===== config.mk =====
export PLATFORM = asap7
export DESIGN_NAME = bcd_to_bin_converter_flat
export DESIGN_NICKNAME = d
export VERILOG_FILES = /design/src/rtl/bcd_to_bin_converter_if.sv /design/src/rtl/bcd_to_bin_converter.sv /design/src/flat_wrapper.sv
export SDC_FILE = /design/constraint.sdc
export NUM_CORES = 1
export LEC_CHECK = 0
export ABC_AREA = 1
export BUFFER_PORTS_ARGS = -buffer_cell BUFx2_ASAP7_75t_R
export CAP_MARGIN = 20
export CORE_ASPECT_RATIO = 1.4
export CORE_MARGIN = 2
export CORE_UTILIZATION = 50
export CORNER = WC
export CTS_CLUSTER_SIZE = 12
export DETAILED_ROUTE_END_ITERATION = 10
export GPL_TIMING_DRIVEN = 0
export PLACE_DENSITY = 0.69
export SLEW_MARGIN = 30
export SYNTH_ARGS = -nofsm -noshare
export SYNTH_HDL_FRONTEND = slang
export SYNTH_SLANG_ARGS = --single-unit

===== constraint.sdc =====
# times in ps, capacitances in fF
create_clock -name clk -period 1634 [get_ports clk]
set_input_delay 163.4 -clock clk [delete_from_list [all_inputs] [get_ports clk]]
set_output_delay 163.4 -clock clk [all_outputs]
set_load 2 [all_outputs]

===== src/rtl/bcd_to_bin_converter_if.sv =====
// Handshake bundle between a BCD producer, the converter and a binary consumer.
interface bcd_to_bin_converter_if #(
    parameter int DIGITS = 3,
    parameter int BIN_W  = 10
);
    logic                  in_valid;
    logic                  in_ready;
    logic [4*DIGITS-1:0]   bcd_in;
    logic                  out_valid;
    logic                  out_ready;
    logic [BIN_W-1:0]      bin_out;
    logic                  err;

    // Producer/consumer side: offers BCD words and accepts binary results.
    modport master (
        output in_valid,
        output bcd_in,
        output out_ready,
        input  in_ready,
        input  out_valid,
        input  bin_out,
        input  err
    );

    // Converter side.
    modport slave (
        input  in_valid,
        input  bcd_in,
        input  out_ready,
        output in_ready,
        output out_valid,
        output bin_out,
        output err
    );
endinterface


===== src/rtl/bcd_to_bin_converter.sv =====
// Packed BCD to unsigned binary, one digit per cycle, most significant digit first.
//
//   state | meaning
//   IDLE  | waiting for a word; in_ready follows ena
//   CONV  | folding one digit per enabled cycle into acc (acc*10 + digit)
//   DONE  | result presented on bin_out/err until out_ready retires it
module bcd_to_bin_converter #(
    parameter int DIGITS = 3,
    parameter int BIN_W  = 10
) (
    input  logic                      clk,
    input  logic                      rst_n,
    input  logic                      ena,
    bcd_to_bin_converter_if.slave     bus
);
    localparam int SR_W  = 4 * DIGITS;
    localparam int CNT_W = (DIGITS > 1) ? $clog2(DIGITS) : 1;

    typedef enum logic [1:0] {
        IDLE = 2'd0,
        CONV = 2'd1,
        DONE = 2'd2
    } state_t;

    state_t            state;
    logic [SR_W-1:0]   sreg;
    logic [BIN_W-1:0]  acc;
    logic [CNT_W-1:0]  cnt;
    logic              err_pend;
    logic              out_valid_r;
    logic [BIN_W-1:0]  bin_r;
    logic              err_r;

    logic [3:0]        top_digit;
    logic [BIN_W-1:0]  acc_next;
    logic              bad_digit;

    assign top_digit = sreg[SR_W-1 -: 4];
    // acc*10 without a multiplier; wraps silently, only matters for illegal input.
    assign acc_next  = (acc << 3) + (acc << 1) + BIN_W'(top_digit);

    // Flag any nibble outside 0..9 in the word being offered.
    always_comb begin
        bad_digit = 1'b0;
        for (int i = 0; i < DIGITS; i++) begin
            if (bus.bcd_in[4*i +: 4] > 4'd9) begin
                bad_digit = 1'b1;
            end
        end
    end

    assign bus.in_ready  = (state == IDLE) && ena;
    assign bus.out_valid = out_valid_r;
    assign bus.bin_out   = bin_r;
    assign bus.err       = err_r;

    // Sequencer and datapath; everything holds while ena is low.
    always_ff @(posedge clk or negedge rst_n) begin
        if (!rst_n) begin
            state       <= IDLE;
            sreg        <= '0;
            acc         <= '0;
            cnt         <= '0;
            err_pend    <= 1'b0;
            out_valid_r <= 1'b0;
            bin_r       <= '0;
            err_r       <= 1'b0;
        end else if (ena) begin
            case (state)
                IDLE: begin
                    if (bus.in_valid) begin
                        sreg     <= bus.bcd_in;
                        acc      <= '0;
                        cnt      <= '0;
                        err_pend <= bad_digit;
                        state    <= CONV;
                    end
                end
                CONV: begin
                    acc  <= acc_next;
                    sreg <= sreg << 4;
                    cnt  <= cnt + 1'b1;
                    if (cnt == CNT_W'(DIGITS - 1)) begin
                        bin_r       <= err_pend ? '0 : acc_next;
                        err_r       <= err_pend;
                        out_valid_r <= 1'b1;
                        state       <= DONE;
                    end
                end
                DONE: begin
                    if (bus.out_ready) begin
                        out_valid_r <= 1'b0;
                        state       <= IDLE;
                    end
                end
                default: begin
                    out_valid_r <= 1'b0;
                    state       <= IDLE;
                end
            endcase
        end
    end
endmodule


===== src/flat_wrapper.sv =====
// flat-port wrapper written by rule: the top's interface ports become plain ports
module bcd_to_bin_converter_flat 
#(
    parameter int DIGITS = 3,
    parameter int BIN_W  = 10
)
  (clk, rst_n, ena, bus_in_valid, bus_bcd_in, bus_out_ready, bus_in_ready, bus_out_valid, bus_bin_out, bus_err);
  bcd_to_bin_converter_if #(.DIGITS(DIGITS), .BIN_W(BIN_W)) bus_i ();
  input  logic clk;
  input  logic rst_n;
  input  logic ena;
  input wire logic [$bits(bus_i.in_valid)-1:0] bus_in_valid;
  input wire logic [$bits(bus_i.bcd_in)-1:0] bus_bcd_in;
  input wire logic [$bits(bus_i.out_ready)-1:0] bus_out_ready;
  output wire logic [$bits(bus_i.in_ready)-1:0] bus_in_ready;
  output wire logic [$bits(bus_i.out_valid)-1:0] bus_out_valid;
  output wire logic [$bits(bus_i.bin_out)-1:0] bus_bin_out;
  output wire logic [$bits(bus_i.err)-1:0] bus_err;
  assign bus_i.in_valid = bus_in_valid;
  assign bus_i.bcd_in = bus_bcd_in;
  assign bus_i.out_ready = bus_out_ready;
  assign bus_in_ready = bus_i.in_ready;
  assign bus_out_valid = bus_i.out_valid;
  assign bus_bin_out = bus_i.bin_out;
  assign bus_err = bus_i.err;
  bcd_to_bin_converter #(.DIGITS(DIGITS), .BIN_W(BIN_W)) u_core (.clk(clk), .rst_n(rst_n), .ena(ena), .bus(bus_i));
endmodule

# Yosys cells after proc, flatten, opt, wreduce, memory -nomap -nowiden
# Index checks and enable logic that the tools add are counted.
# Widths: inputs -> output; s select.
[totals]
ff_bits = 38
inputBits = 17
output_inout_bits = 13
word_cells = 46
[op_classes]
n_eq_ne = 6
n_addsub = 3
n_reduce_logical = 8
n_lt_le_gt_ge = 3
muxes = 17
bitwise = 1
[op_table]
columns = ["operator", "n"]
rows = [
  ["$pmux 12 s2", 1],
  ["$pmux 9 s2", 1],
  ["$gt 4x4->1 const B", 3],
  ["$mux 12", 1],
  ["$add 10x10->10", 1],
  ["$add 10x4->10", 1],
  ["$mux 10", 1],
  ["$mux 9", 1],
  ["$reduce_and 3->1", 3],
  ["$mux 2", 4],
  ["$reduce_and 4->1", 2],
  ["$pmux 2 s3", 1],
  ["$mux 1", 5],
  ["$eq 2x2->1 const B", 2],
  ["$ne 2x2->1 const B", 2],
  ["$pmux 2 s2", 1],
  ["$pmux 1 s3", 1],
  ["$add 2x1->2 const B", 1],
  ["$eq 2x1->1 const B", 1],
  ["$logic_not 2->1", 1],
  ["$ne 2x1->1 const B", 1],
  ["$reduce_bool 2->1", 1],
  ["$logic_and 1x1->1", 1],
  ["$not 1->1", 1],
]

# Depth between registers and ports, before layout
# Gate-level depths: netlist of the first run.
[depth]
ltp_word = 4
mapped_depth = 10
ltp_nobuf = 9

# Least setup slack after synthesis of the first run
# OpenSTA, ideal clock, no wires.
[synth_timing]
path_type = "reg2reg"
startpoint = "register u_core.acc[0]"
endpoint = "register u_core.acc[8]"
slack_ps = 1098.6
required_time_ps = 1595.9
setup_time_ps = 38.1
arrival_time_ps = 497.3
period_less_slack_ps = 535.4
stages_incl_launch_ff = 9
path_buffers = 0
path_cell_list = "DFFASRHQNx1 -> FAx1 -> FAx1 -> INVx1 -> NAND2x1 -> OAI21x1 -> NAND3x1 -> NAND2x1 -> OAI21x1"
[synth_between]
elab_chain_len = 3
[synth_lines]
columns = ["element", "line", "rtl"]
rows = [
  ["start, declared", "bcd_to_bin_converter.sv:27", "logic [BIN_W-1:0] acc;"],
  ["start signal, assigned", "bcd_to_bin_converter.sv:80", "acc <= acc_next;"],
  ["$add 10x10->10", "bcd_to_bin_converter.sv:40", "assign acc_next = (acc << 3) + (acc << 1) + BIN_W'(top_digit);"],
  ["$add 10x4->10", "bcd_to_bin_converter.sv:40", ""],
  ["$pmux 9 s2", "bcd_to_bin_converter.sv:69", "case (state)"],
]
# No other way between the ends.
# A chain may end at the register's enable or synchronous reset.

# Worst setup path in the final report of the first run
[layout_timing]
startpoint = "register u_core.acc[2]"
endpoint = "register u_core.acc[8]"
# The elaborated chain is that of the path after synthesis.

==> results of run 1 <==
report_power, final:
part           internal (mW)  switching [mW]  total [mW]
sequential            0.0329         0.00783      0.0408
clock                0.00652         0.00705      0.0136
combinational         0.0383          0.0443      0.0829
total                 0.0777          0.0592       0.137
per-stage QoR:
| step | setup WS [ps] | hold WS (ps) | instances | power, mW |
|---|---|---|---|---|
| floorplan | 1099 | 80.6 | 288 | 0.113 |
| global route | 1005 | 83.8 | 397 | 0.144 |
| detailed placement | 1039 | 83.9 | 389 | 0.125 |
| finish | 1038 | 82.4 | 397 | 0.137 |
| global placement | 1044 | 83.2 | 389 | 0.124 |
| CTS | 1032 | 82.4 | 397 | 0.138 |
final cells by class:
cell class	count	share of cell area, %
tap	72	5.04
buffer	9	2.41
timing repair buffer	29	5.11
clock buffer	8	1.96
sequential	38	34.6
tie	38	3.99
inverter	46	5.00
multi-input combinational	157	41.9
critical path, stage by stage (launching register included):
cell	delay, ps
DFFASRHQNx1	135
FAx1	175
FAx1	92
INVx1	42
NAND2x1	31
OAI21x1	22
NAND3x1	24
NAND2x1	25
OAI21x1	21
kinds of logic after synthesis:
group                    after synthesis  share of synthesized area, %
AND/OR/NAND/NOR                       64                          17.2
buffers and inverters                 55                          8.83
other                                  1                         0.125
flip-flops                            38                          41.1
XOR/XNOR                              21                          9.83
AO/OA/AOI/OAI                         69                          21.4
adder cells (fa/ha/maj)                3                          1.54
state kept, by name, summed over array words and instances (netlist names):
name,count
u_core.cnt,2
u_core.bus.out_valid,1
u_core.err_pend,1
u_core.bus.err,1
u_core.state,2
u_core.bus.bin_out,10
u_core.sreg,12
u_core.acc,9
routing by layer:
layer  track usage (%)  routed length [um]  part of all wire (%)  up-vias
M1                   -                   -                     -      895
M2                9.47                 210                    34     1218
M3                11.4                 342                    56       70
M4                1.98                  41                   6.7       20
M5                1.42                  16                   2.6        0
M6                   0                   0                     0        0
M7                   0                   0                     0        -
final timing paths:
kind | endpoint | cells past startpoint | slack (ps) | startpoint
max reg2reg | u_core.acc[8] | 8 | 1038 | u_core.acc[2]
max | u_core.acc[8] | 8 | 1038 | u_core.acc[2]
min | u_core.bus.bin_out[0] | 1 | 82 | u_core.bus.bin_out[0]
min in group asynchronous | u_core.acc[1] | 1 | 101 | rst_n
min reg2reg | u_core.bus.bin_out[0] | 1 | 82 | u_core.bus.bin_out[0]
max in group asynchronous | u_core.bus.bin_out[6] | 1 | 1485 | rst_n
cells in the final DEF (no fill, tap or decap), drive strengths merged:
master / n
FA: 2
OR2: 1
BUF: 46
DFFASRHQN: 38
XOR2: 17
OAI21: 15
OAI22: 5
NOR2: 32
AND3: 6
AO22: 8
AOI21: 7
INV: 46
AO21: 28
AND2: 4
NAND2: 16
TIEHI: 38
AO32: 4
OA21: 2
NAND3: 2
OR3: 2
MAJ: 1
NOR3: 1
XNOR2: 4
==> results.toml, run 1 <==
[worst_setup_path]
crit_type = "reg2reg"
endpoint_kind = "register"
cp.arrival_ps = 646
worstSetupStartpointType = "register"
cp_max_fo = 4
critPathRequiredTime_ps = 1683

[logic_synthesis]
yosysTopAreaCellShare_pct = 41.1
yosysWarnings = 1
ys_seq_area_share_pct = 41.1
yosysMostFrequentCell = "INVx1"
netlist_instances = 251
synthTopCellsByArea = "DFFASRHQNx1, NOR2x1, AO21x1"
syn-mean-instance-area_um2 = 0.139
yosys.area.top_type = "DFFASRHQNx1"
syn_area_um2 = 35.0
synth_common_cells = "INVx1, DFFASRHQNx1, NOR2x1, AO21x1, NAND2x1"
ys_types = 33
async_flop_share_pct = 100
ys_ff_latch = 38
synth_flop_cell = "DFFASRHQNx1"

[flow_run]
maxCapViolCount = 0

[placement]
io_buffer_count = 29
dp_hpwl_um = 496
dpl_cell_area_um2 = 40.9
gp_congestion = 0.553

[timing]
setup_tns_ps = 0
finalCritPeriodShare_pct = 36.5
worstMarginPinSlew_ps = 193
fmax_mhz = 1680
rsz0062_at_grt = "false"
slew_headroom_pct = 39.8
finalHoldViolCount = 0
skew_ps = 7.28
drv_slew = 0
period_minus_slack_ps = 596
finalSetupViolCount = 0

[grt]
grt_pass1_wl_um = 1020
grt_use_total_pct = 5.03
grt-ovfl-total = 0
grt_pass1_vias = 2168
grt_max_degree = 39

[route]
drt_pre_antenna_iters = 4
route.detailed.drc = 0
wire_per_inst_um = 1.54
vias_per_cell = 5.55
drt_iter0_drc = 26
antenna_left = 0
route.vias.total = 2203
routed_wl_um = 610

[clock_network]
cts_tree = "done"
postCtsSetupRepairBufs = 0
postCtsResizedCells = 0
clk_pin_slew_worst_paths_ps = 55
postCtsHoldBufs = 0
numCtsBuffers = 5
htreeDepth = 2
cts_buffer_depth = 2
ctsRootBufferMaster = "BUFx2"
clock_latency_ps = 79
clock-sinks = 38

[finish]
fillers = 402
regArea_um2 = 14.4
fin_nets = 343
fin_util_pct = 61.5
final_area_um2 = 41.7
area_growth_pct = 19.0
multi_input_area_um2 = 17.5
diodes = 0
drive_gt1_share_pct = 24.0

[floorplanning]
die_w_um = 11.1
pin_count = 30
start_util_pct = 51.7
core_area_um2 = 67.7
rows = 36
die_height_um = 13.9
dieArea_um2 = 154

[hold_path]
hold_class = "reg2reg"

[status]
status = "finished clean"

[power]
p_leak_nw = 383
powerDensity_nw_per_um2 = 3290
ir_worst_vdd_mv = 0.664
(Power assumes the default switching activity.)
==> run 2, diff against run 1 <==
PLACE_DENSITY = 0.72   (was 0.69)
clock period = 540 ps   (was 1634 ps; I/O delays follow)
==> results.toml, run 2 (synthesized netlist as in run 1, its figures left out) <==
[worst_setup_path]
cp_max_fo = 3
crit_type = "reg2reg"
cp.arrival_ps = 549
r2r_slack_ps = 39
critPathRequiredTime_ps = 589
endpoint_kind = "register"
worstSetupStartpointType = "register"

[finish]
diodes = 0
drive_gt1_share_pct = 25.8
area_growth_pct = 20.8
regMostFlops = "u_core.sreg"
largest_reg_flops = 12
final_area_um2 = 42.3
fin_nets = 351
final_cell_mix = "BUFx2, INVx1, DFFASRHQNx1, TIEHIx1, NOR2x1"
final_common_cell = "BUFx2"

[route]
drt_pre_antenna_iters = 3
vias_per_cell = 5.54
route.detailed.drc = 0
antenna_left = 0
drt_iter0_drc = 52
route.vias.total = 2242
routed_wl_um = 604
wire_per_inst_um = 1.49

[timing]
skew_ps = 7.29
drv_slew = 0
period_minus_slack_ps = 501
setup_tns_ps = 0
fin_ws_ps = 39.3
worstMarginPinSlew_ps = 188
finalSetupViolCount = 0
finalHoldViolCount = 0
rsz0062_at_grt = "false"
slew_headroom_pct = 41.4
finalCritPeriodShare_pct = 92.7
fmax_mhz = 2000

[power]
p_leak_nw = 394
powerDensity_nw_per_um2 = 9980
ir_worst_vdd_mv = 2.28

[grt]
grt_pass1_vias = 2150
grt_max_degree = 39
grt-ovfl-total = 0
grt_pass1_wl_um = 1010
grt_use_total_pct = 5.00

[placement]
dp_slack_ps = -50.2
io_buffer_count = 29
dp_hpwl_um = 481
gp_congestion = 0.565
dpl_cell_area_um2 = 40.9

[floorplanning]
dieArea_um2 = 154
pin_count = 30
die_height_um = 13.9
die_w_um = 11.1
rows = 36
core_area_um2 = 67.7
start_util_pct = 51.7

[status]
status = "finished clean"

[clock_network]
postCtsResizedCells = 0
ctsRootBufferMaster = "BUFx2"
cts_tree = "done"
clk_pin_slew_worst_paths_ps = 52
htreeDepth = 2
numCtsBuffers = 5
clock-sinks = 38
cts_buffer_depth = 2
clock_latency_ps = 78

[flow_run]
maxCapViolCount = 0

[hold_path]
hold_class = "in2async"
==> run 2: changes by cell type in the layout (fill, tap and decap cells not counted) <==
cell,before,now
BUFx2,39,45
BUFx3,2,4
==> run 2: power by group <==
group	switching [mW]	internal (mW)	leakage, nW
Combinational	0.136	0.123	300
Clock	0.0206	0.0197	13.2
Sequential	0.0228	0.0996	80.3
Total	0.179	0.242	394
==> run 2: path summary, 6_finish.rpt <==
check | cells past startpoint | to | from
setup / recovery | 9 | u_core.acc[8] | u_core.acc[2]
hold / removal | 2 | u_core.sreg[11] | rst_n
setup reg to reg | 9 | u_core.acc[8] | u_core.acc[2]
hold reg to reg | 1 | u_core.bus.bin_out[0] | u_core.bus.bin_out[0]
max in group asynchronous | 2 | u_core.acc[2] | rst_n
min in group clk | 3 | u_core.err_pend | bus_in_valid
==> run 2: repair_timing <==
action | 4_1_cts | 5_1_grt
hold buffers | 1 | 0
setup buffers | 3 | 4
endpoints found under the hold margin | 38 | 0
pin swaps | 1 | 0
setup endpoints to repair | 13 | 2
==> run 2: cell type report <==
class	instances	area [um2]
Buffer	9	1.01
Clock buffer	8	0.816
Fill cell	357	25.4
Inverter	46	2.08
Multi-Input combinational cell	157	17.5
Sequential cell	38	14.4
Tap cell	72	2.10
Tie cell	38	1.66
Timing Repair Buffer	37	2.74
==> run 2: critical path, stage by stage, from the launching register on <==
cell and delay, ps:
DFFASRHQNx1 123, FAx1 97, BUFx3 46, FAx1 48
INVx1 36, NAND2x1 30, OAI21x1 21, NAND3x1 23
NAND2x1 25, OAI21x1 20
==> run 2: routing by layer <==
metal / wire, um / up-vias / share of wire, % / track usage, %
M1: - / 911 / - / -
M2: 202 / 1219 / 33 / 9.62
M3: 331 / 94 / 55 / 11.0
M4: 52 / 18 / 8.6 / 2.03
M5: 16 / 0 / 2.6 / 1.55
M6: 0 / 0 / 0 / 0
M7: 0 / - / 0 / 0
==> run 2: through the flow <==
stage               cells  total power, mW  hold slack (ps)  utilization (%)
finish                405            0.422             11.2             62.4
global route          405            0.442             13.7             62.4
CTS                   401            0.423             17.0             62.0
detailed placement    389            0.377             84.6             60.3
global placement      389            0.375             83.5             60.3
floorplan             288            0.341             25.8                -
==> run 3, diff against run 2 <==
clock period = 445 ps   (was 540 ps; I/O delays follow)
==> results.toml, run 3 (synthesized netlist as in run 1, its figures left out) <==
[finish]
area_growth_pct = 21.8
fin_util_pct = 63.0
drive_gt1_share_pct = 27.6
fillers = 395
multi_input_area_um2 = 17.5
largest_reg_flops = 12
diodes = 0
regArea_um2 = 14.4
final_cell_mix = "BUFx2, INVx1, DFFASRHQNx1, TIEHIx1, NOR2x1"
final_common_cell = "BUFx2"
regMostFlops = "u_core.sreg"
fin_nets = 358

[timing]
fin_ws_ps = -37.6
period_minus_slack_ps = 483
rsz0062_at_grt = "true"
slew_headroom_pct = 42.3
hold_slack_ps = 1.49
skew_ps = 9.13
finalCritPeriodShare_pct = 108
setup_tns_ps = -279
finalSetupViolCount = 11
worstMarginPinSlew_ps = 185
drv_slew = 0
fmax_mhz = 2070
finalHoldViolCount = 0

[placement]
dp_hpwl_um = 500
dp_slack_ps = -124
io_buffer_count = 29
gp_congestion = 0.556

[route]
antenna_left = 0
drt_pre_antenna_iters = 2
route.detailed.drc = 0
routed_wl_um = 638
wire_per_inst_um = 1.55
route.vias.total = 2369
drt_iter0_drc = 52
vias_per_cell = 5.75

[worst_setup_path]
cpMaxStageDelayCell = "DFFASRHQNx1"
reg2reg_from = "u_core.sreg[11]"
endpoint_kind = "register"
worstSetupStartpointType = "register"
cp.arrival_ps = 536
cp_max_fo = 3
slowest_delay_ps = 117
crit_type = "reg2reg"
worstPathCellList = "FAx1, BUFx3, FAx1, INVx1, NAND2x1, OAI21x1, NAND3x1, NAND2x1, OAI21x1"
r2r_slack_ps = -38
worstReg2RegEnd = "u_core.acc[8]"
critPathRequiredTime_ps = 498
worstRegToRegCells = 9

[floorplanning]
pin_count = 30
start_util_pct = 51.7
rows = 36
dieArea_um2 = 154
die_height_um = 13.9
die_w_um = 11.1
core_area_um2 = 67.7

[clock_network]
clock_latency_ps = 82
clock-sinks = 38
cts_buffer_depth = 2
clk_pin_slew_worst_paths_ps = 58
ctsRootBufferMaster = "BUFx2"
htreeDepth = 2
cts_tree = "done"
numCtsBuffers = 5

[flow_run]
maxCapViolCount = 0

[grt]
grt_pass1_wl_um = 1060
grt_use_total_pct = 5.22
grt_max_degree = 39
grt-ovfl-total = 0
grt_pass1_vias = 2309

[status]
violations = "setup timing"
status = "complete, but fails checks"

[power]
finalPower_uw = 517
p_leak_nw = 400
powerDensity_nw_per_um2 = 12100
ir_worst_vdd_mv = 2.64

[hold_path]
hold_class = "in2async"
==> run 3: cell count changes in the layout (fill, tap and decap cells not counted), sizes merged <==
cell,change
INV,+3
BUF,+4
==> run 3: how the worst max path moves through the flow <==
stage	from	to	slack, ps	cells past startpoint
2_1_floorplan	u_core.acc[2]	u_core.acc[8]	-69	8
3_3_place_gp	u_core.acc[2]	u_core.acc[8]	-126	8
3_5_place_dp	u_core.acc[2]	u_core.acc[8]	-124	8
4_1_cts	u_core.sreg[11]	u_core.acc[8]	-31	9
5_1_grt	u_core.sreg[11]	u_core.bus.bin_out[8]	-63	9
6_report	u_core.sreg[11]	u_core.acc[8]	-38	9
==> run 3: timing repair <==
item / 4_1_cts / 5_1_grt
setup buffers: 11 / 2
resized for setup: 0 / 2
pin swaps: 2 / 3
gates cloned: 0 / 0
endpoints found under the hold margin: 39 / 0
hold buffers: 2 / 0
endpoints found under the setup margin: 21 / 14
==> run 3: worst max-delay path, delay by kind of cell, from the launching register on <==
family                     cells  cell delay (ps)
DFF                            1              117
buffers and inverters          2               78
adders and majority gates      2              143
AOI/OAI and AO/OA              2               41
and+or+nand+nor                3               75
==> run 3: power by group <==
group	total [mW]	switching, mW	internal [mW]
Combinational	0.329	0.172	0.156
Sequential	0.147	0.0259	0.121
Clock	0.0411	0.0292	0.0118
==> run 3: cell type report <==
class                   count  share of cell area [%]
multi-input cells         157                    41.0
flip-flops and latches     38                    33.8
repair buffers             44                    7.66
inverters                  46                    4.92
well taps                  72                    4.92
tie cells                  38                    3.90
plain buffers               9                    2.36
clock buffers               5                   0.855
clock inverters             3                   0.581
==> run 3: stage by stage <==
stage | std cells | instance area (um2)
final | 412 | 42.6
after global routing | 412 | 42.6
after CTS | 410 | 42.4
after detailed placement | 389 | 40.9
after global placement | 389 | 40.8
after floorplan | 288 | 36.6
==> run 3: per-layer routing <==
layer	GRT usage (%)	up-vias	routed length [um]	share of wire, %
M1	-	926	-	-
M2	9.51	1336	216	34
M3	12.1	85	363	57
M4	1.80	22	37	5.8
M5	1.66	0	20	3.1
M6	0	0	0	0
M7	0	-	0	0
